## src/rtl/btn_conditioner.sv

```systemverilog
// btn_conditioner: per-channel push-button conditioning.
// Each channel has a 2-flop synchronizer, then a debounce FSM that produces a
// registered clean level plus one-cycle press/release pulses. Debounce samples
// are qualified by the clkdiv enable tick clk_en_pi.
// Optional feature: define BTN_AUTOREPEAT_EN to add hold-to-repeat press pulses.
//
// state     | meaning
// ----------+-----------------------------------------------------------
// STABLE_LO | debounced level is 0, synchronized input agrees
// CHK_HI    | input went high, counting enabled samples towards a press
// STABLE_HI | debounced level is 1 (auto-repeat hold timer runs here)
// CHK_LO    | input went low, counting enabled samples towards a release
module btn_conditioner #(
    parameter int WIDTH          = 4,
    parameter int DEBOUNCE_TICKS = 16,
    parameter int HOLD_TICKS     = 500,
    parameter int RATE_TICKS     = 100
) (
    input  logic             clk_pi,
    input  logic             rst_pi,
    input  logic             clk_en_pi,
    input  logic [WIDTH-1:0] btn_pi,
    output logic [WIDTH-1:0] level_po,
    output logic [WIDTH-1:0] press_po,
    output logic [WIDTH-1:0] release_po
);

    localparam int CW = (DEBOUNCE_TICKS > 2) ? $clog2(DEBOUNCE_TICKS) : 1;
    // Entering a CHK state is the first sample, so the counter reaching
    // DEBOUNCE_TICKS-1 marks the last required sample.
    localparam logic [CW-1:0] CNT_LAST = CW'(DEBOUNCE_TICKS - 1);

    // Reject parameter values the counters cannot represent.
    if (DEBOUNCE_TICKS < 2 || DEBOUNCE_TICKS > 65535) begin : g_bad_debounce
        $error("btn_conditioner: DEBOUNCE_TICKS out of range 2..65535");
    end
    if (HOLD_TICKS < 1 || RATE_TICKS < 1) begin : g_bad_repeat
        $error("btn_conditioner: HOLD_TICKS and RATE_TICKS must be >= 1");
    end

    typedef enum logic [1:0] {
        STABLE_LO = 2'd0,
        CHK_HI    = 2'd1,
        STABLE_HI = 2'd2,
        CHK_LO    = 2'd3
    } state_t;

    logic [WIDTH-1:0] sync1_q, sync1_d;
    logic [WIDTH-1:0] sync2_q, sync2_d;
    logic [WIDTH-1:0] level_q, level_d;
    logic [WIDTH-1:0] press_q, press_d;
    logic [WIDTH-1:0] release_q, release_d;

    state_t          state_q [WIDTH];
    state_t          state_d [WIDTH];
    logic [CW-1:0]   cnt_q   [WIDTH];
    logic [CW-1:0]   cnt_d   [WIDTH];

`ifdef BTN_AUTOREPEAT_EN
    localparam int HMAX = (HOLD_TICKS > RATE_TICKS) ? HOLD_TICKS : RATE_TICKS;
    localparam int HW   = $clog2(HMAX + 1);
    localparam logic [HW-1:0] HOLD_LAST = HW'(HOLD_TICKS);
    localparam logic [HW-1:0] RATE_LAST = HW'(RATE_TICKS);

    logic [HW-1:0] hold_q [WIDTH];
    logic [HW-1:0] hold_d [WIDTH];
    logic [WIDTH-1:0] rep_q, rep_d;
`endif

    // Synchronizer and debounce next-state / output logic for all channels.
    always_comb begin
        sync1_d   = btn_pi;
        sync2_d   = sync1_q;
        level_d   = level_q;
        press_d   = '0;
        release_d = '0;
`ifdef BTN_AUTOREPEAT_EN
        rep_d     = '0;
`endif
        for (int i = 0; i < WIDTH; i++) begin
            state_d[i] = state_q[i];
            cnt_d[i]   = cnt_q[i];
`ifdef BTN_AUTOREPEAT_EN
            // Hold timer only survives while sitting in STABLE_HI, so any
            // entry into STABLE_HI starts from zero.
            hold_d[i]  = '0;
`endif
            case (state_q[i])
                STABLE_LO: begin
                    if (sync2_q[i]) begin
                        state_d[i] = CHK_HI;
                        cnt_d[i]   = '0;
                    end
                end
                CHK_HI: begin
                    if (!sync2_q[i]) begin
                        state_d[i] = STABLE_LO;
                        cnt_d[i]   = '0;
                    end else if (clk_en_pi) begin
                        if (cnt_q[i] + CW'(1) == CNT_LAST) begin
                            state_d[i] = STABLE_HI;
                            cnt_d[i]   = '0;
                            level_d[i] = 1'b1;
                            press_d[i] = 1'b1;
                        end else begin
                            cnt_d[i] = cnt_q[i] + CW'(1);
                        end
                    end
                end
                STABLE_HI: begin
                    if (!sync2_q[i]) begin
                        state_d[i] = CHK_LO;
                        cnt_d[i]   = '0;
                    end
`ifdef BTN_AUTOREPEAT_EN
                    else begin
                        hold_d[i] = hold_q[i];
                        rep_d[i]  = rep_q[i];
                        if (clk_en_pi) begin
                            if (hold_q[i] + HW'(1) == (rep_q[i] ? RATE_LAST : HOLD_LAST)) begin
                                hold_d[i]  = '0;
                                rep_d[i]   = 1'b1;
                                press_d[i] = 1'b1;
                            end else begin
                                hold_d[i] = hold_q[i] + HW'(1);
                            end
                        end
                    end
`endif
                end
                CHK_LO: begin
                    if (sync2_q[i]) begin
                        state_d[i] = STABLE_HI;
                        cnt_d[i]   = '0;
                    end else if (clk_en_pi) begin
                        if (cnt_q[i] + CW'(1) == CNT_LAST) begin
                            state_d[i]   = STABLE_LO;
                            cnt_d[i]     = '0;
                            level_d[i]   = 1'b0;
                            release_d[i] = 1'b1;
                        end else begin
                            cnt_d[i] = cnt_q[i] + CW'(1);
                        end
                    end
                end
                default: begin
                    state_d[i] = STABLE_LO;
                    cnt_d[i]   = '0;
                end
            endcase
        end
    end

    // Synchronizer and registered output flops.
    always_ff @(posedge clk_pi) begin
        if (rst_pi) begin
            sync1_q   <= '0;
            sync2_q   <= '0;
            level_q   <= '0;
            press_q   <= '0;
            release_q <= '0;
        end else begin
            sync1_q   <= sync1_d;
            sync2_q   <= sync2_d;
            level_q   <= level_d;
            press_q   <= press_d;
            release_q <= release_d;
        end
    end

    // Per-channel FSM state and debounce counters.
    always_ff @(posedge clk_pi) begin
        if (rst_pi) begin
            for (int i = 0; i < WIDTH; i++) begin
                state_q[i] <= STABLE_LO;
                cnt_q[i]   <= '0;
            end
        end else begin
            for (int i = 0; i < WIDTH; i++) begin
                state_q[i] <= state_d[i];
                cnt_q[i]   <= cnt_d[i];
            end
        end
    end

`ifdef BTN_AUTOREPEAT_EN
    // Auto-repeat hold timers and first-repeat-done flags.
    always_ff @(posedge clk_pi) begin
        if (rst_pi) begin
            for (int i = 0; i < WIDTH; i++) begin
                hold_q[i] <= '0;
            end
            rep_q <= '0;
        end else begin
            for (int i = 0; i < WIDTH; i++) begin
                hold_q[i] <= hold_d[i];
            end
            rep_q <= rep_d;
        end
    end
`endif

    assign level_po   = level_q;
    assign press_po   = press_q;
    assign release_po = release_q;

endmodule
```

## config.mk

```make
export PLATFORM = asap7
export DESIGN_NAME = btn_conditioner
export DESIGN_NICKNAME = d
export VERILOG_FILES = /design/src/rtl/btn_conditioner.sv
export SDC_FILE = /design/constraint.sdc
export NUM_CORES = 1
export LEC_CHECK = 0
export BUFFER_PORTS_ARGS = -buffer_cell BUFx2_ASAP7_75t_R
export CAP_MARGIN = 15
export CORE_UTILIZATION = 35
export CORNER = WC
export DETAILED_ROUTE_END_ITERATION = 12
export PLACE_DENSITY_LB_ADDON = 0.05
export SETUP_SLACK_MARGIN = 15.0
export SLEW_MARGIN = 10
export SYNTH_ARGS = -nofsm -noshare
export SYNTH_HDL_FRONTEND = slang
export SYNTH_SLANG_ARGS = --single-unit
export TNS_END_PERCENT = 1
```

## constraint.sdc

```tcl
# times in ps, capacitances in fF
create_clock -name clk_pi -period 415 [get_ports clk_pi]
set_input_delay 0 -clock clk_pi [delete_from_list [all_inputs] [get_ports clk_pi]]
set_output_delay 0 -clock clk_pi [all_outputs]
set_load 3 [all_outputs]
```

## asap7_excerpts/config.mk

```make
# From asap7/config.mk (excerpt)
# A value set with ?= is a default, which the design's own settings replace.
export DONT_USE_CELLS          = *x1p*_ASAP7* *xp*_ASAP7*
export DONT_USE_CELLS          += SDF* ICG*
export MIN_ROUTING_LAYER       ?= M2
export MIN_CLK_ROUTING_LAYER   ?= M4
export MAX_ROUTING_LAYER       ?= M7
```

## asap7_excerpts/tech.lef

```lef
# From asap7/lef/asap7_tech_1x_201209.lef (excerpt)
LAYER M1
  TYPE ROUTING ;
  DIRECTION VERTICAL ;
  PITCH 0.036 ;
  WIDTH 0.018 ;
END M1
LAYER M2
  TYPE ROUTING ;
  DIRECTION HORIZONTAL ;
  WIDTH 0.018 ;
  PITCH 0.045 0.036 ;
END M2
LAYER M3
  TYPE ROUTING ;
  DIRECTION VERTICAL ;
  PITCH 0.036 ;
  WIDTH 0.018 ;
END M3
LAYER M4
  TYPE ROUTING ;
  DIRECTION HORIZONTAL ;
  PITCH 0.048 ;
  WIDTH 0.024 ;
END M4
LAYER M5
  TYPE ROUTING ;
  DIRECTION VERTICAL ;
  PITCH 0.048 ;
  WIDTH 0.024 ;
END M5
LAYER M6
  TYPE ROUTING ;
  DIRECTION HORIZONTAL ;
  PITCH 0.064 ;
  WIDTH 0.032 ;
END M6
LAYER M7
  TYPE ROUTING ;
  DIRECTION VERTICAL ;
  PITCH 0.064 ;
  WIDTH 0.032 ;
  TYPE ROUTING ;
  DIRECTION VERTICAL ;
END M7
# From asap7/lef/asap7sc7p5t_28_R_1x_220121a.lef (excerpt)
SITE asap7sc7p5t
  CLASS CORE ;
  SIZE 0.054 BY 0.270 ;
END asap7sc7p5t
```

## asap7_excerpts/setRC.tcl

```tcl
# From asap7/setRC.tcl (excerpt)
# kohm/um and fF/um, for estimates until the routed wires are extracted.
set_layer_rc -layer M2 -resistance 4.62311E-02 -capacitance 1.84542E-01
set_layer_rc -layer M3 -resistance 3.63251E-02 -capacitance 1.53955E-01
set_layer_rc -layer M4 -resistance 2.03083E-02 -capacitance 1.89434E-01
set_layer_rc -layer M5 -resistance 1.93005E-02 -capacitance 1.71593E-01
set_layer_rc -layer M6 -resistance 1.18619E-02 -capacitance 1.76146E-01
set_layer_rc -layer M7 -resistance 1.25311E-02 -capacitance 1.47030E-01
set_wire_rc -signal -resistance 3.23151E-02 -capacitance 1.73323E-01
set_wire_rc -clock -resistance 5.13971E-02 -capacitance 1.44549E-01
```

## asap7_excerpts/cells.lib

```liberty
/* Parts of the Liberty data used for synthesis and timing (excerpt, values as in the source). It
   holds, for a selection of cell families, the type with the most total area after synthesis (run
   1). Some cells of the worst setup path after synthesis (run 1) are included. Delay tables are
   given for some arcs of that path, cut to the rows and columns near its slews and loads. Where
   several tables fit an arc's edges, the slowest sets its delay; tables that set no delay on this
   path are left out. Further tables are examples, with their first few index points only. All files
   have the units and conditions of the first. Other cells, attributes and tables are omitted. */
/* asap7/lib/NLDM/asap7sc7p5t_INVBUF_RVT_SS_nldm_220122.lib.gz */
library (asap7sc7p5t_INVBUF_RVT_SS_nldm_211120) {
  delay_model : table_lookup;
  capacitive_load_unit (1,ff);
  leakage_power_unit : "1pW";
  time_unit : "1ps";
  voltage_unit : "1V";
  nom_temperature : 100;
  nom_voltage : 0.63;
  operating_conditions (PVT_0P63V_100C) {
    process : 1;
    temperature : 100;
    voltage : 0.63;
  }
  lu_table_template (delay_template_7x7_x1) {
    variable_1 : input_net_transition;
    variable_2 : total_output_net_capacitance;
  }
  cell (BUFx2_ASAP7_75t_R) {
    area : 0.0729;
    pin (Y) {
      direction : output;
      function : "A";
      timing () {
        related_pin : "A";
        timing_sense : positive_unate;
        timing_type : combinational;
        cell_rise (delay_template_7x7_x1) {
          index_1 ("10, 20");
          index_2 ("1.44, 2.88");
          values ( \
            "26.3042, 31.6256", \
            "29.897, 35.1704" \
          );
        }
        cell_fall (delay_template_7x7_x1) {
          index_1 ("10, 20, 40");
          index_2 ("2.88, 5.76");
          values ( \
            "33.9744, 41.8852", \
            "37.607, 45.5072", \
            "44.6455, 52.5143" \
          );
        }
      }
    }
    pin (A) {
      direction : input;
      capacitance : 0.5065;
    }
  }
  cell (INVx1_ASAP7_75t_R) {
    area : 0.04374;
    leakage_power () {
      value : 707.158;
    }
    pin (Y) {
      direction : output;
      function : "!A";
    }
    pin (A) {
      direction : input;
      capacitance : 0.578766;
    }
  }
}
/* asap7/lib/NLDM/asap7sc7p5t_OA_RVT_SS_nldm_211120.lib.gz */
library (asap7sc7p5t_OA_RVT_SS_nldm_211120) {
  lu_table_template (delay_template_7x7_x1) {
    variable_1 : input_net_transition;
    variable_2 : total_output_net_capacitance;
  }
  cell (OA211x2_ASAP7_75t_R) {
    area : 0.11664;
    pin (Y) {
      direction : output;
      function : "(A1 * B * C) + (A2 * B * C)";
      timing () {
        related_pin : "B";
        timing_sense : positive_unate;
        timing_type : combinational;
        when : "(A1 * !A2 * C)";
        cell_rise (delay_template_7x7_x1) {
          index_1 ("20, 40");
          index_2 ("1.44, 2.88");
          values ( \
            "42.9015, 49.4173", \
            "48.0849, 54.5806" \
          );
        }
      }
    }
    pin (A1) {
      direction : input;
      capacitance : 0.452518;
    }
    pin (A2) {
      direction : input;
      capacitance : 0.481403;
    }
    pin (B) {
      direction : input;
      capacitance : 0.364942;
    }
    pin (C) {
      direction : input;
      capacitance : 0.375156;
    }
  }
  cell (OA21x2_ASAP7_75t_R) {
    area : 0.10206;
    leakage_power () {
      value : 2495.68;
    }
    pin (Y) {
      direction : output;
      function : "(A1 * B) + (A2 * B)";
    }
    pin (A1) {
      direction : input;
      capacitance : 0.513005;
    }
    pin (A2) {
      direction : input;
      capacitance : 0.542924;
    }
    pin (B) {
      direction : input;
      capacitance : 0.531608;
    }
  }
}
/* asap7/lib/NLDM/asap7sc7p5t_SEQ_RVT_SS_nldm_220123.lib */
library (asap7sc7p5t_SEQ_RVT_SS_nldm_220123) {
  lu_table_template (delay_template_7x7) {
    variable_1 : input_net_transition;
    variable_2 : total_output_net_capacitance;
  }
  power_lut_template (passive_power_template_7x1) {
    variable_1 : input_transition_time;
  }
  cell (DFFHQNx1_ASAP7_75t_R) {
    area : 0.2916;
    leakage_power () {
      value : 3148.24;
    }
    pin (QN) {
      direction : output;
      function : "IQN";
      timing () {
        related_pin : "CLK";
        timing_sense : non_unate;
        timing_type : rising_edge;
        cell_fall (delay_template_7x7) {
          index_1 ("5, 10");
          index_2 ("1.44, 2.88, 5.76");
          values ( \
            "77.2515, 90.3294, 109.369", \
            "79.0601, 92.1511, 111.196" \
          );
        }
      }
    }
    pin (CLK) {
      direction : input;
      capacitance : 0.446638;
      internal_power () {
        when : "(!D * !QN)";
        fall_power (passive_power_template_7x1) {
          index_1 ("5, 10");
          values ( \
            "0.451302, 0.449199" \
          );
        }
      }
    }
    pin (D) {
      direction : input;
      capacitance : 0.524726;
    }
    ff (IQN,IQNN) {
      clocked_on : "CLK";
      next_state : "!D";
    }
  }
}
/* asap7/lib/NLDM/asap7sc7p5t_SIMPLE_RVT_SS_nldm_211120.lib.gz */
library (asap7sc7p5t_SIMPLE_RVT_SS_nldm_211120) {
  lu_table_template (delay_template_7x7_x1) {
    variable_1 : input_net_transition;
    variable_2 : total_output_net_capacitance;
  }
  cell (AND3x1_ASAP7_75t_R) {
    area : 0.08748;
    leakage_power () {
      value : 1507.8;
    }
    pin (Y) {
      direction : output;
      function : "(A * B * C)";
    }
    pin (A) {
      direction : input;
      capacitance : 0.548668;
    }
    pin (B) {
      direction : input;
      capacitance : 0.511133;
    }
    pin (C) {
      direction : input;
      capacitance : 0.510343;
    }
  }
  cell (NAND2x1_ASAP7_75t_R) {
    area : 0.08748;
    pin (Y) {
      direction : output;
      function : "(!A) + (!B)";
      timing () {
        related_pin : "B";
        timing_sense : negative_unate;
        timing_type : combinational;
        cell_rise (delay_template_7x7_x1) {
          index_1 ("10, 20, 40");
          index_2 ("0.72, 1.44");
          values ( \
            "13.9611, 18.9133", \
            "17.548, 22.3197", \
            "23.1055, 29.3877" \
          );
        }
      }
    }
    pin (A) {
      direction : input;
      capacitance : 0.924899;
    }
    pin (B) {
      direction : input;
      capacitance : 0.924444;
    }
  }
  cell (NOR2x1_ASAP7_75t_R) {
    area : 0.08748;
    leakage_power () {
      value : 1352.53;
    }
    pin (Y) {
      direction : output;
      function : "(!A * !B)";
    }
    pin (A) {
      direction : input;
      capacitance : 0.940205;
    }
    pin (B) {
      direction : input;
      capacitance : 0.955654;
    }
  }
  cell (OR2x2_ASAP7_75t_R) {
    area : 0.08748;
    pin (Y) {
      direction : output;
      function : "(A) + (B)";
      timing () {
        related_pin : "A";
        timing_sense : positive_unate;
        timing_type : combinational;
        cell_fall (delay_template_7x7_x1) {
          index_1 ("40, 80, 160");
          index_2 ("1.44, 2.88");
          values ( \
            "44.2834, 49.4875", \
            "52.104, 57.5934", \
            "62.4248, 68.1651" \
          );
        }
      }
    }
    pin (A) {
      direction : input;
      capacitance : 0.473034;
    }
    pin (B) {
      direction : input;
      capacitance : 0.486821;
    }
  }
  cell (OR5x1_ASAP7_75t_R) {
    area : 0.11664;
    pin (Y) {
      direction : output;
      function : "(A) + (B) + (C) + (D) + (E)";
      timing () {
        related_pin : "E";
        timing_sense : positive_unate;
        timing_type : combinational;
        cell_fall (delay_template_7x7_x1) {
          index_1 ("5, 10, 20");
          index_2 ("0.72, 1.44");
          values ( \
            "70.6392, 77.7301", \
            "71.802, 78.8959", \
            "73.7134, 80.7947" \
          );
        }
      }
    }
    pin (A) {
      direction : input;
      capacitance : 0.483058;
    }
    pin (B) {
      direction : input;
      capacitance : 0.434739;
    }
    pin (C) {
      direction : input;
      capacitance : 0.433194;
    }
    pin (D) {
      direction : input;
      capacitance : 0.434474;
    }
    pin (E) {
      direction : input;
      capacitance : 0.47167;
    }
  }
}
```

; Yosys cells after proc, flatten, opt, wreduce, memory -nomap -nowiden
; Memories as Yosys holds them, arrays and structs flattened.
; Index checks and enable logic that the tools add are counted.
[word_totals]
mem_count = 2
reg_bits = 20
input_bits = 7
elab_cells = 211
ramBits = 24
output_inout_bits = 12
[op_classes]
add_sub_neg = 4
n_eq_ne = 40
reduce_logical = 20
bitwise = 20
n_mux = 111
[mem_list]
columns = name, words, width, rd, rd_clocked_by_memory_dff, wr, line_no
row1 = cnt_q, 4, 4, 4, 0, 4, 56  ; logic [CW-1:0] cnt_q [WIDTH];
row2 = state_q, 4, 2, 4, 0, 4, 54  ; state_t state_q [WIDTH];
[ops]
columns = op, n
row1 = $mux W4, 28
row2 = $mux W2, 36
row3 = $pmux W4 S4, 4
row4 = $ne A2 B2 Y1 const B, 24
row5 = $mux W1, 35
row6 = $pmux W2 S4, 4
row7 = $reduce_and A7 Y1, 4
row8 = $reduce_or A3 Y1, 8
row9 = $add A4 B1 Y4 const B, 4
row10 = $eq A2 B2 Y1 const B, 8
row11 = $eq A4 B4 Y1 const B, 4
row12 = $not A1 Y1, 12
row13 = $eq A2 B1 Y1 const B, 4
row14 = $logic_not A2 Y1, 4
row15 = $or A1 B1 Y1, 8
row16 = $pmux W1 S2, 4
row17 = $reduce_bool A2 Y1, 4

; Logic depth before layout (Yosys ltp)
; Gate-level depths: netlist (run 1).
[logic_depth]
depth_word = 7
ltp_mapped = 6
ltp_nobuf = 4

; Least setup slack after synthesis (run 1)
; Ideal clock, no wire load.
[synth_path]
kind = register -> register
start = mem cnt_q[1][1] in the netlist's numbering
end = mem state_q[1][1] in the netlist's numbering
slack_ps = 43.5
stages_incl_launch_ff = 7
setup_ps = 27.6
required_time_ps = 387.4
period_less_slack_ps = 371.5
path_buffers = 2
arrival_ps = 344.0
cell_sequence = DFFHQNx1 OR2x2 OR5x1 BUFx2 NAND2x1 OA211x2 BUFx2
[synth_lines]
columns = element, line_no
row1 = from (decl), 56
row2 = to (decl), 54

; Cells and area after synthesis (run 1), for the excerpt's cell types
[synth_cells_by_type]
columns = cell, n, total_area_um2
row1 = DFFHQNx1, 44, 12.830
row2 = INVx1, 39, 1.706
row3 = NOR2x1, 19, 1.662
row4 = AND3x1, 16, 1.400
row5 = OA21x2, 13, 1.327
row6 = OA211x2, 10, 1.166
row7 = OR5x1, 7, 0.816
row8 = BUFx2, 11, 0.802
row9 = NAND2x1, 8, 0.700
row10 = OR2x2, 3, 0.262
row11 = types not in the excerpt (22), 82, 9.229
row12 = total, 252, 31.901

; Slew, load and delay along the worst setup path after synthesis (run 1)
; Ideal clock, no wire load.
[synth_path_start]
kind = register -> register
launch_clk_at_ps = 0.0
[synth_path_arcs]
columns = cell, pins, edges, in_slew_ps, fanout, load_fF, cell_delay_ps
row1 = DFFHQNx1, CLK to QN, rise to fall, 0.0, 5, 4.12, 96.7
row2 = OR2x2, A to Y, fall to fall, 66.5, 3, 1.46, 49.6
row3 = OR5x1, E to Y, fall to fall, 19.1, 1, 0.51, 71.4
row4 = BUFx2, A to Y, fall to fall, 23.8, 6, 4.24, 42.7
row5 = NAND2x1, B to Y, fall to rise, 28.4, 1, 0.36, 17.2
row6 = OA211x2, B to Y, rise to rise, 29.8, 1, 0.51, 41.2
row7 = BUFx2, A to Y, rise to rise, 16.2, 1, 0.52, 25.2
[synth_path_end]
arrival_ps = 344.0
required_time_ps = 387.4
slack_ps = 43.5

==> out/qor.json, run 1 <==
{
  "num-nets-final": 290,
  "synth.top_cells.by_count": "44 x DFFHQNx1, 39 x INVx1, 19 x NOR2x1, 16 x AND3x1, 13 x OA21x2",
  "min_period_ps": 350.4,
  "rsz0062_at_grt": "no",
  "critical_path.slowest_cell": "DFFHQNx1",
  "area_growth_syn_to_layout_pct": 13.44,
  "fin_crit_sh_pct": 84.44,
  "maximum_number_of_pins_on_one_net_before_global_route_repair": 23,
  "cp_data_arrival_time_ps": 410,
  "grt_first_pass_wirelength_um": 905,
  "synth.top_cells.by_area": "DFFHQNx1 40%, INVx1 5.3%, NOR2x1 5.2%",
  "worst_slew_pin_slew_ps": 183.1,
  "synth-async-reset-ratio_pct": 0,
  "grt.total_usage_pct": 5.089,
  "gp_congestion": 0.5347,
  "syn_area_um2": 31.90,
  "antenna_cells": 0,
  "r2r_setup_slack_ps": 65,
  "fin_worst_skew_ps": 7.965,
  "dp.cells": 333,
  "drt_wl_total_um": 540,
  "post_synth_inst_count": 252,
  "synthesis.yosys.warnings": 1,
  "core-area_um2": 89.81,
  "initial_utilization_pct": 35.52,
  "postSynthNetCount": 259,
  "worstPathMaxFanout": 6,
  "finish.cell_count_without_fillers": 353,
  "std_cell_rows": 35,
  "root_buffer": "BUFx2",
  "number_of_buffers_created_by_cts": 5,
  "drive_above_1_share_pct": 34.28,
  "yosys.cell_count.top_type": "DFFHQNx1",
  "report.final.setup_viol": 0,
  "worstHoldPathType": "in2reg",
  "synth_cell_types": 32,
  "critical_path.cell_chain": "INVx1 > OR5x1 > NOR2x1 > AND3x1",
  "timing.fmax_mhz": 2854,
  "synth_ff_type": "DFFHQNx1",
  "finish.utilization_pct": 40.29,
  "drt-wirelength-per-cell_um": 1.530,
  "dp.final_hpwl_um": 366.6,
  "insertion_delay_ps": 81,
  "cts-root-to-sink-buffers": 2,
  "max_stage_delay_ps": 117,
  "clock_tree_from_tritoncts": "built",
  "route.antenna.remaining_nets": 0,
  "overall_die_width_um": 11.55,
  "synth_top_area_share_pct": 40.22,
  "cts.sink_count": 44,
  "synthesis_stage_register_bit_count": 44,
  "slew_violations": 0,
  "die_area_um2": 133.3,
  "max-cap-violations": 0,
  "worst_setup_hold_path_clk_slew_ps": 63,
  "fin_tns_setup_ps": 0,
  "synth_area_leader_cell": "DFFHQNx1",
  "portBuffers": 18,
  "vias_per_cell": 6.317,
  "timing.critical_path.buf_inv": 1,
  "detailedRoute.firstPassIterationCount": 2,
  "ios": 19,
  "drc": 0,
  "timing.final.hold_violations": 0,
  "critical-path-top-delay-family": "simple AND/OR/NAND/NOR gates",
  "stdcell_area_um2": 36.19,
  "drt_iter0_drc": 60,
  "first_global_vias": 2071,
  "cp_data_required_time_ps": 474,
  "status": "finished clean",
  "path_class": "reg2reg",
  "yosysSeqAreaShare_pct": 40.22,
  "static-leakage-power_nw": 437.3,
  "via_count": 2230,
  "grt_remaining_overflow": 0,
  "vdd_drop_max_uv": 1314,
  "die_span_in_y_um": 11.55,
  "cts_resized": 0,
  "clock_tree.htree_level_count": 2,
  "max_slew_margin_pct": 42.78,
  "timing.critical_path.to_type": "register",
  "startpoint_type": "register",
  "postSynthAreaPerCell_um2": 0.1266,
  "power_density_nw_per_um2": 4461,
  "placedInstanceArea_um2": 34.64
}
worst paths after layout:
path | start | to | cells after the start
min | rst_pi | cnt_q[0][1] | 4
max reg2reg | cnt_q[1][0] | release_po[1] | 4
max | cnt_q[1][0] | release_po[1] | 4
min reg2reg | sync1_q[0] | sync2_q[0] | 1
area by class of cell:
class	count	area, um2
Clock buffer	7	0.5978
Fill cell	446	53.63
Inverter	40	1.779
Multi-Input combinational cell	152	15.98
Sequential cell	44	12.83
Tap cell	70	2.041
Timing Repair Buffer	40	2.960
flip-flops by register name (all words and copies together), names as in the netlist:
name / flops
state_q: 8
press_po: 4
release_po: 4
sync1_q: 4
level_po: 4
cnt_q: 16
sync2_q: 4
worst register-to-register path, stage delays in order, from the launching register on:
cell      delay (ps)
DFFHQNx1         117
INVx1             40
OR5x1            101
NOR2x1            29
AND3x1            41
power breakdown:
group	switching, mW	internal [mW]
sequential	0.00119	0.0997
clock	0.0309	0.0165
combinational	0.00691	0.00576
total	0.0390	0.122
routing by layer:
metal	track usage, %	vias up	wire length (um)
M4	1.665	16	32
M3	9.253	74	246
M2	12.58	1203	247
M6	0	0	0
M5	1.447	0	14
M1	-	937	-
M7	0	-	0
what timing repair did:
item / 4_1_cts / 5_1_grt
setup buffers: 0 / 0
hold buffers: 13 / 0
setup endpoints to repair: 0 / 0
endpoints found under the hold margin: 6 / 0
cells in the final DEF, fill, tap and decap left out, types with 2 or more instances in the layout:
cell type   n
AND4x1      8
AND4x2      2
AOI21x1     5
DFFHQNx1   44
NOR2x1     19
OR3x1      12
OR2x2       3
OR5x1       7
AO21x1      5
OR4x1       8
INVx1      39
OA31x2      2
OR4x2       2
BUFx2      44
AO221x1     4
NAND2x1     8
AND2x2     11
OA21x2     13
XNOR2x2     4
BUFx4f      2
AND5x1      7
OA211x2    10
AND3x1     16
through the flow:
stage / setup slack, ps / hold slack (ps) / power [mW]
2_1_floorplan: 43.47 / 9.625 / 0.1144
3_3_place_gp: 72.77 / 35.37 / 0.1169
3_5_place_dp: 74.50 / 35.43 / 0.1168
4_1_cts: 64.84 / 1.634 / 0.1632
5_1_grt: 51.57 / 1.537 / 0.1670
6_report: 64.58 / 4.515 / 0.1614
cells by family (layout without fill, tap and decap cells):
group	after synthesis	count (layout)	synth area share, %
xor gates and xnor gates	5	5	2.514
and+or+nand+nor	105	105	31.63
DFF	44	44	40.22
buffers and inverters	56	87	9.689
AOI/OAI and AO/OA	42	42	15.95
Note: power is estimated with default switching activity, not from simulation.
==> run 2, diff against run 1 <==
==> constraint.sdc (replaced) <==
# times in ps, capacitances in fF
create_clock -name clk_pi -period 312 [get_ports clk_pi]
set_input_delay 0 -clock clk_pi [delete_from_list [all_inputs] [get_ports clk_pi]]
set_output_delay 0 -clock clk_pi [all_outputs]
set_load 3 [all_outputs]
==> out/qor.json, run 2 (synthesized netlist as in run 1, its figures left out) <==
{
  "status": "finished with violations",
  "failed_checks": "setup timing",
  "route.antenna.remaining_nets": {"value": 0, "change": "unchanged"},
  "layout.cells.most_common_list": "73 x BUFx2, 44 x DFFHQNx1, 36 x INVx1",
  "vdd_drop_max": {"value": 1676, "unit": "uV", "change": "+28%"},
  "timing.final.hold_violations": {"value": 0, "change": "unchanged"},
  "vias_per_cell": {"value": 6.087, "change": "-3.6%"},
  "rr_worst_depth": {"value": 4, "change": "unchanged"},
  "fin_crit_sh": {"value": 102.1, "unit": "%", "change": "+18 points"},
  "worst_slack": {"value": -6.499, "unit": "ps", "change": "-71.08 ps"},
  "fin_worst_skew": {"value": 9.621, "unit": "ps", "change": "+1.656 ps"},
  "num-nets-final": {"value": 331, "change": "+14%"},
  "worstHoldPathType": "in2reg",
  "rsz0062_at_grt": "yes",
  "clock_tree_from_tritoncts": "built",
  "root_buffer": "BUFx2",
  "route.m4.wl": {"value": 36, "unit": "um", "change": "+13%"},
  "power_density": {"value": 5148, "unit": "nW/um2", "change": "+15%"},
  "worst_setup_hold_path_clk_slew": {"value": 59, "unit": "ps", "change": "-4 ps"},
  "nFillCells": {"value": 459, "change": "+2.9%"},
  "die_area": {"value": 133.3, "unit": "um2", "change": "unchanged"},
  "dp.cells": {"value": 368, "change": "+11%"},
  "m3_wirelength": {"value": 258, "unit": "um", "change": "+4.9%"},
  "dp.final_hpwl": {"value": 392.3, "unit": "um", "change": "+7.0%"},
  "slew_violations": {"value": 0, "change": "unchanged"},
  "maximum_number_of_pins_on_one_net_before_global_route_repair": {"value": 23, "change": "unchanged"},
  "cts-root-to-sink-buffers": {"value": 2, "change": "unchanged"},
  "drt-wirelength-per-cell": {"value": 1.446, "unit": "um", "change": "-5.4%"},
  "grt_remaining_overflow": {"value": 0, "change": "unchanged"},
  "stdcell_area": {"value": 39.83, "unit": "um2", "change": "+10%"},
  "std_cell_rows": {"value": 35, "change": "unchanged"},
  "reg.largest.list": "cnt_q: 16 flops, state_q: 8 flops",
  "max_slew_margin": {"value": 60.12, "unit": "%", "change": "+17 points"},
  "cp_data_arrival_time": {"value": 397, "unit": "ps", "change": "-12 ps"},
  "hold-path-endpoint": "sync1_q[0]",
  "die_span_in_y": {"value": 11.55, "unit": "um", "change": "unchanged"},
  "antenna_cells": {"value": 0, "change": "unchanged"},
  "crit-reg2reg-launch": "cnt_q[2][0]",
  "worstPathMaxFanout": {"value": 6, "change": "unchanged"},
  "worstHoldPathCells": {"value": 5, "change": "+1"},
  "startpoint_type": "register",
  "dp_worst_setup_slack": {"value": -6.755, "unit": "ps", "change": "-81.25 ps"},
  "number_of_buffers_created_by_cts": {"value": 5, "change": "unchanged"},
  "insertion_delay": {"value": 80, "unit": "ps", "change": "about the same"},
  "finish.cell_count_without_fillers": {"value": 392, "change": "+11%"},
  "placedInstanceArea": {"value": 37.18, "unit": "um2", "change": "+7.3%"},
  "timing.fmax": {"value": 3140, "unit": "MHz", "change": "+10%"},
  "drt_iter0_drc": {"value": 81, "change": "+35%"},
  "worst_slew_pin_slew": {"value": 127.6, "unit": "ps", "change": "-55.51 ps"},
  "cts.sink_count": {"value": 44, "change": "unchanged"},
  "path_class": "reg2reg",
  "first_global_vias": {"value": 2221, "change": "+7.2%"},
  "clock_tree.htree_level_count": {"value": 2, "change": "unchanged"},
  "area_growth_syn_to_layout_pct": 24.86,
  "grt_first_pass_wirelength": {"value": 942, "unit": "um", "change": "+4.1%"},
  "timing.critical_path.to_type": "register",
  "cp_data_required_time": {"value": 391, "unit": "ps", "change": "-83 ps"},
  "max-cap-violations": {"value": 0, "change": "unchanged"},
  "wirelength_m2": {"value": 254, "unit": "um", "change": "+2.8%"},
  "portBuffers": {"value": 18, "change": "unchanged"},
  "drc": {"value": 0, "change": "unchanged"},
  "final_common_cell": "BUFx2",
  "overall_die_width": {"value": 11.55, "unit": "um", "change": "unchanged"},
  "ios": {"value": 19, "change": "unchanged"},
  "r2r_setup_slack": {"value": -6, "unit": "ps", "change": "-71 ps"},
  "grt.total_usage": {"value": 5.325, "unit": "%", "change": "+0.24 points"},
  "drt_wl_total": {"value": 567, "unit": "um", "change": "+5.0%"},
  "r2r_end": "cnt_q[2][1]",
  "detailedRoute.firstPassIterationCount": {"value": 3, "change": "+1"},
  "report.final.setup_viol": {"value": 3, "change": "+3"},
  "gp_congestion": {"value": 0.5225, "change": "-2.3%"},
  "holdCritStartpoint": "btn_pi[0]",
  "core-area": {"value": 89.81, "unit": "um2", "change": "unchanged"},
  "static-leakage-power": {"value": 519.6, "unit": "nW", "change": "+19%"},
  "initial_utilization": {"value": 35.52, "unit": "%", "change": "unchanged"},
  "via_count": {"value": 2386, "change": "+7.0%"},
  "largest-register": "cnt_q",
  "min_period": {"value": 318.5, "unit": "ps", "change": "-31.92 ps"},
  "drive_above_1_share": {"value": 44.72, "unit": "%", "change": "+10 points"},
  "largest_register_ffs": {"value": 16, "change": "unchanged"}
}
-- run 2: layer usage --
layer | global-route usage (%) | up-vias | part of all wire (%)
M7 | 0 | - | 0
M6 | 0 | 0 | 0
M5 | 1.755 | 0 | 3.0
M4 | 1.576 | 20 | 6.3
M3 | 10.26 | 87 | 46
M2 | 12.42 | 1262 | 45
M1 | - | 1017 | -
-- run 2: worst max path at each step --
stage                      startpoint           to  slack, ps  cells after the start
after floorplan           cnt_q[2][0]  cnt_q[2][1]        -45                      5
after global placement    cnt_q[2][1]  cnt_q[2][1]         -4                      3
after detailed placement  cnt_q[2][1]  cnt_q[2][1]         -7                      3
after CTS                 cnt_q[2][0]  cnt_q[2][1]         -3                      4
after global routing      cnt_q[2][0]  cnt_q[2][1]        -13                      4
final                     cnt_q[2][0]  cnt_q[2][1]         -6                      4
-- run 2: report_power, final --
part | total [mW] | internal [mW] | switching (mW)
combinational | 0.0198 | 0.00907 | 0.0103
clock | 0.0514 | 0.0130 | 0.0384
sequential | 0.134 | 0.133 | 0.00129
-- run 2: critical path: stages, from the launching register on --
cell	delay [ps]
DFFHQNx1	101
INVx3	16
OR5x1	84
OA211x2	69
OA211x2	48
-- run 2: layout make-up --
cell class | instances | area (um2) | share of cell area, %
inverter | 40 | 1.823 | 4.575
timing repair buffer | 81 | 6.211 | 15.59
multi-input combinational | 152 | 16.56 | 41.58
sequential | 44 | 12.83 | 32.21
clock buffer | 5 | 0.3645 | 0.9151
tap | 70 | 2.041 | 5.124
-- run 2: through the flow --
| stage | util (%) | power, mW | hold WS (ps) | TNS, ps |
|---|---|---|---|---|
| after floorplan | - | 0.1520 | 9.625 | -224.7 |
| after detailed placement | 41.40 | 0.1566 | 35.51 | -13.03 |
| final | 44.35 | 0.2051 | 16.39 | -8.077 |
| after CTS | 43.81 | 0.2068 | 14.54 | -3.188 |
| after global routing | 44.35 | 0.2129 | 10.16 | -46.92 |
| after global placement | 41.40 | 0.1568 | 35.32 | -7.142 |
-- run 2: what timing repair did --
action,4_1_cts,5_1_grt
pin swaps,22,33
setup buffers,3,3
endpoints found under the setup margin,23,24
gates resized for setup,10,13
endpoints found under the hold margin,12,0
hold buffers,13,0
==> run 3, diff against run 2 <==
--- a/config.mk
+++ b/config.mk
@@ -7,7 +7,7 @@
 export LEC_CHECK = 0
 export BUFFER_PORTS_ARGS = -buffer_cell BUFx2_ASAP7_75t_R
 export CAP_MARGIN = 15
-export CORE_UTILIZATION = 35
+export CORE_UTILIZATION = 45
 export CORNER = WC
 export DETAILED_ROUTE_END_ITERATION = 12
 export PLACE_DENSITY_LB_ADDON = 0.05
==> constraint.sdc (replaced) <==
# times in ps, capacitances in fF
create_clock -name clk_pi -period 390 [get_ports clk_pi]
set_input_delay 0 -clock clk_pi [delete_from_list [all_inputs] [get_ports clk_pi]]
set_output_delay 0 -clock clk_pi [all_outputs]
set_load 3 [all_outputs]
==> out/qor.json, run 3 (synthesized netlist as in run 1, its figures left out) <==
{
  "status": "finished clean",
  "worst_slew_pin_slew": {"value": 122.8, "unit": "ps", "change": "-4.770 ps"},
  "detailedRoute.firstPassIterationCount": {"value": 4, "change": "+1"},
  "seq_power_share": {"value": 63.0, "unit": "%", "change": "-2.3 points"},
  "static-leakage-power": {"value": 444.6, "unit": "nW", "change": "-14%"},
  "die_area": {"value": 108.6, "unit": "um2", "change": "-19%"},
  "slew_violations": {"value": 0, "change": "unchanged"},
  "via_count": {"value": 2208, "change": "-7.5%"},
  "overall_die_width": {"value": 10.42, "unit": "um", "change": "-9.8%"},
  "drt_wl_total": {"value": 504, "unit": "um", "change": "-11%"},
  "fin_worst_skew": {"value": 7.562, "unit": "ps", "change": "-2.059 ps"},
  "drt_iter0_drc": {"value": 117, "change": "+44%"},
  "dp.cells": {"value": 328, "change": "-11%"},
  "fin_crit_sh": {"value": 87.99, "unit": "%", "change": "-14 points"},
  "finish.cell_count_without_fillers": {"value": 349, "change": "-11%"},
  "max_stage_delay": {"value": 105, "unit": "ps", "change": "+4 ps"},
  "cts.sink_count": {"value": 44, "change": "unchanged"},
  "largest_register_ffs": {"value": 16, "change": "unchanged"},
  "sw_share": {"value": 23.59, "unit": "%", "change": "-0.77 points"},
  "critical_path.slowest_cell": "DFFHQNx1",
  "fin_tns_setup": {"value": 0, "unit": "ps", "change": "+8.077 ps"},
  "grt_first_pass_wirelength": {"value": 878, "unit": "um", "change": "-6.8%"},
  "netSwitchingPower": {"value": 0.04023, "unit": "mW", "change": "-19%"},
  "largest-register": "cnt_q",
  "grt_remaining_overflow": {"value": 0, "change": "unchanged"},
  "power_density": {"value": 4697, "unit": "nW/um2", "change": "-8.8%"},
  "cts_resized": {"value": 0, "change": "-10"},
  "timing.critical_path.buf_inv": {"value": 0, "change": "-1"},
  "num-nets-final": {"value": 296, "change": "-11%"},
  "antenna_cells": {"value": 0, "change": "unchanged"},
  "cp_data_required_time": {"value": 455, "unit": "ps", "change": "+64 ps"},
  "critical-path-top-delay-family": "simple AND/OR/NAND/NOR gates",
  "report.final.setup_viol": {"value": 0, "change": "-3"},
  "clock_tree.htree_level_count": {"value": 2, "change": "unchanged"},
  "worst_slack": {"value": 46.85, "unit": "ps", "change": "+53.35 ps"},
  "ios": {"value": 19, "change": "unchanged"},
  "cts-root-to-sink-buffers": {"value": 2, "change": "unchanged"},
  "min_period": {"value": 343.1, "unit": "ps", "change": "+24.65 ps"},
  "timing.final.hold_violations": {"value": 0, "change": "unchanged"},
  "critical_path.cell_chain": "OR2x2 > OR5x1 > NOR2x1 > AND3x1",
  "r2r_end": "press_po[1]",
  "layout.cells.most_common_list": "50 x BUFx2, 44 x DFFHQNx1, 39 x INVx1",
  "worstPathMaxFanout": {"value": 6, "change": "unchanged"},
  "path_class": "reg2reg",
  "postCtsSetupRepairBufs": {"value": 0, "change": "-3"},
  "drc": {"value": 0, "change": "unchanged"},
  "internal_power": {"value": 0.1299, "unit": "mW", "change": "-16%"},
  "vias_per_cell": {"value": 6.327, "change": "+3.9%"},
  "rr_worst_depth": {"value": 4, "change": "unchanged"},
  "std_cell_rows": {"value": 30, "change": "-14%"},
  "nFillCells": {"value": 378, "change": "-18%"},
  "core-area": {"value": 67.80, "unit": "um2", "change": "-25%"},
  "comb_power_share": {"value": 8.2, "unit": "%", "change": "-1.4 points"},
  "r2r_setup_slack": {"value": 47, "unit": "ps", "change": "+53 ps"},
  "vdd_drop_max": {"value": 1193, "unit": "uV", "change": "-29%"},
  "maximum_number_of_pins_on_one_net_before_global_route_repair": {"value": 23, "change": "unchanged"},
  "crit-reg2reg-launch": "cnt_q[1][2]",
  "area_growth_syn_to_layout_pct": 13.80,
  "root_buffer": "BUFx2",
  "worst_setup_hold_path_clk_slew": {"value": 58, "unit": "ps", "change": "about the same"},
  "timing.critical_path.to_type": "register",
  "holdCritStartpoint": "rst_pi",
  "die_span_in_y": {"value": 10.42, "unit": "um", "change": "-9.8%"},
  "cp_data_arrival_time": {"value": 408, "unit": "ps", "change": "+10 ps"},
  "initial_utilization": {"value": 47.05, "unit": "%", "change": "+12 points"},
  "rsz0062_at_grt": "no",
  "route.antenna.remaining_nets": {"value": 0, "change": "unchanged"},
  "max-cap-violations": {"value": 0, "change": "unchanged"},
  "placedInstanceArea": {"value": 34.69, "unit": "um2", "change": "-6.7%"},
  "clock_tree_from_tritoncts": "built",
  "power.clock.fraction": {"value": 28.8, "unit": "%", "change": "+3.8 points"},
  "p_total": {"value": 0.1705, "unit": "mW", "change": "-17%"},
  "dp_worst_setup_slack": {"value": 50.70, "unit": "ps", "change": "+57.45 ps"},
  "first_global_vias": {"value": 2057, "change": "-7.4%"},
  "final_common_cell": "BUFx2",
  "number_of_buffers_created_by_cts": {"value": 5, "change": "unchanged"},
  "hold-path-endpoint": "cnt_q[3][0]",
  "hold-worst-slack": {"value": 15.87, "unit": "ps", "change": "-0.5204 ps"},
  "drive_above_1_share": {"value": 35.64, "unit": "%", "change": "-9.1 points"},
  "finish.utilization": {"value": 53.55, "unit": "%", "change": "+9.2 points"},
  "gp_congestion": {"value": 0.5153, "change": "-1.4%"},
  "worstHoldPathCells": {"value": 4, "change": "-1"},
  "cts_hold_buffers": {"value": 14, "change": "+1"},
  "portBuffers": {"value": 18, "change": "unchanged"},
  "drt-wirelength-per-cell": {"value": 1.444, "unit": "um", "change": "-0.16%"},
  "stdcell_area": {"value": 36.30, "unit": "um2", "change": "-8.9%"},
  "worstHoldPathType": "in2reg",
  "timing.fmax": {"value": 2914, "unit": "MHz", "change": "-7.2%"},
  "dp.final_hpwl": {"value": 354, "unit": "um", "change": "-9.8%"},
  "insertion_delay": {"value": 80, "unit": "ps", "change": "about the same"},
  "max_slew_margin": {"value": 61.61, "unit": "%", "change": "+1.5 points"},
  "startpoint_type": "register",
  "reg.largest.list": "cnt_q: 16 flops, state_q: 8 flops",
  "grt.total_usage": {"value": 6.029, "unit": "%", "change": "+0.70 points"}
}
[run 3: changes by cell type in the layout (fill, tap and decap cells not counted), sizes merged]
cell / change
BUF: -33
[run 3: final cells by class]
| type | count | area, um2 | area share, % |
|---|---|---|---|
| sequential | 44 | 12.83 | 35.34 |
| inverter | 40 | 1.779 | 4.900 |
| timing repair buffer | 46 | 3.368 | 9.277 |
| multi-input combinational | 152 | 15.98 | 44.02 |
| tap | 60 | 1.750 | 4.819 |
| clock buffer | 7 | 0.5978 | 1.647 |
[run 3: worst max-delay path by stage]
stage / from / endpoint / slack, ps / depth (start not counted)
finish: cnt_q[1][2] / press_po[1] / 47 / 4
detailed placement: cnt_q[1][2] / release_po[1] / 51 / 4
global placement: cnt_q[1][2] / press_po[1] / 54 / 4
CTS: cnt_q[1][2] / release_po[1] / 48 / 4
global route: cnt_q[3][1] / level_po[3] / 36 / 4
floorplan: cnt_q[1][1] / state_q[1][1] / 18 / 6
[run 3: power by group through the flow]
stage	sequential [mW]	combinational, mW	clock, mW
global placement	0.112	0.0122	0
finish	0.107	0.0140	0.0492
floorplan	0.112	0.00993	0
global route	0.108	0.0148	0.0539
detailed placement	0.112	0.0122	0
CTS	0.107	0.0140	0.0511
[run 3: tightest hold or removal path, delay by kind of cell]
kind                   cells  cell delay [ps]
buffers and inverters      3               98
AOI/OAI and AO/OA          1               24
[run 3: per-layer routing]
| layer | up-vias | GRT usage [%] | wire length (um) |
|---|---|---|---|
| M6 | 0 | 0 | 0 |
| M2 | 1156 | 15.31 | 230 |
| M4 | 17 | 1.737 | 31 |
| M5 | 0 | 1.922 | 14 |
| M1 | 949 | - | - |
| M3 | 86 | 10.63 | 228 |
| M7 | - | 0 | 0 |
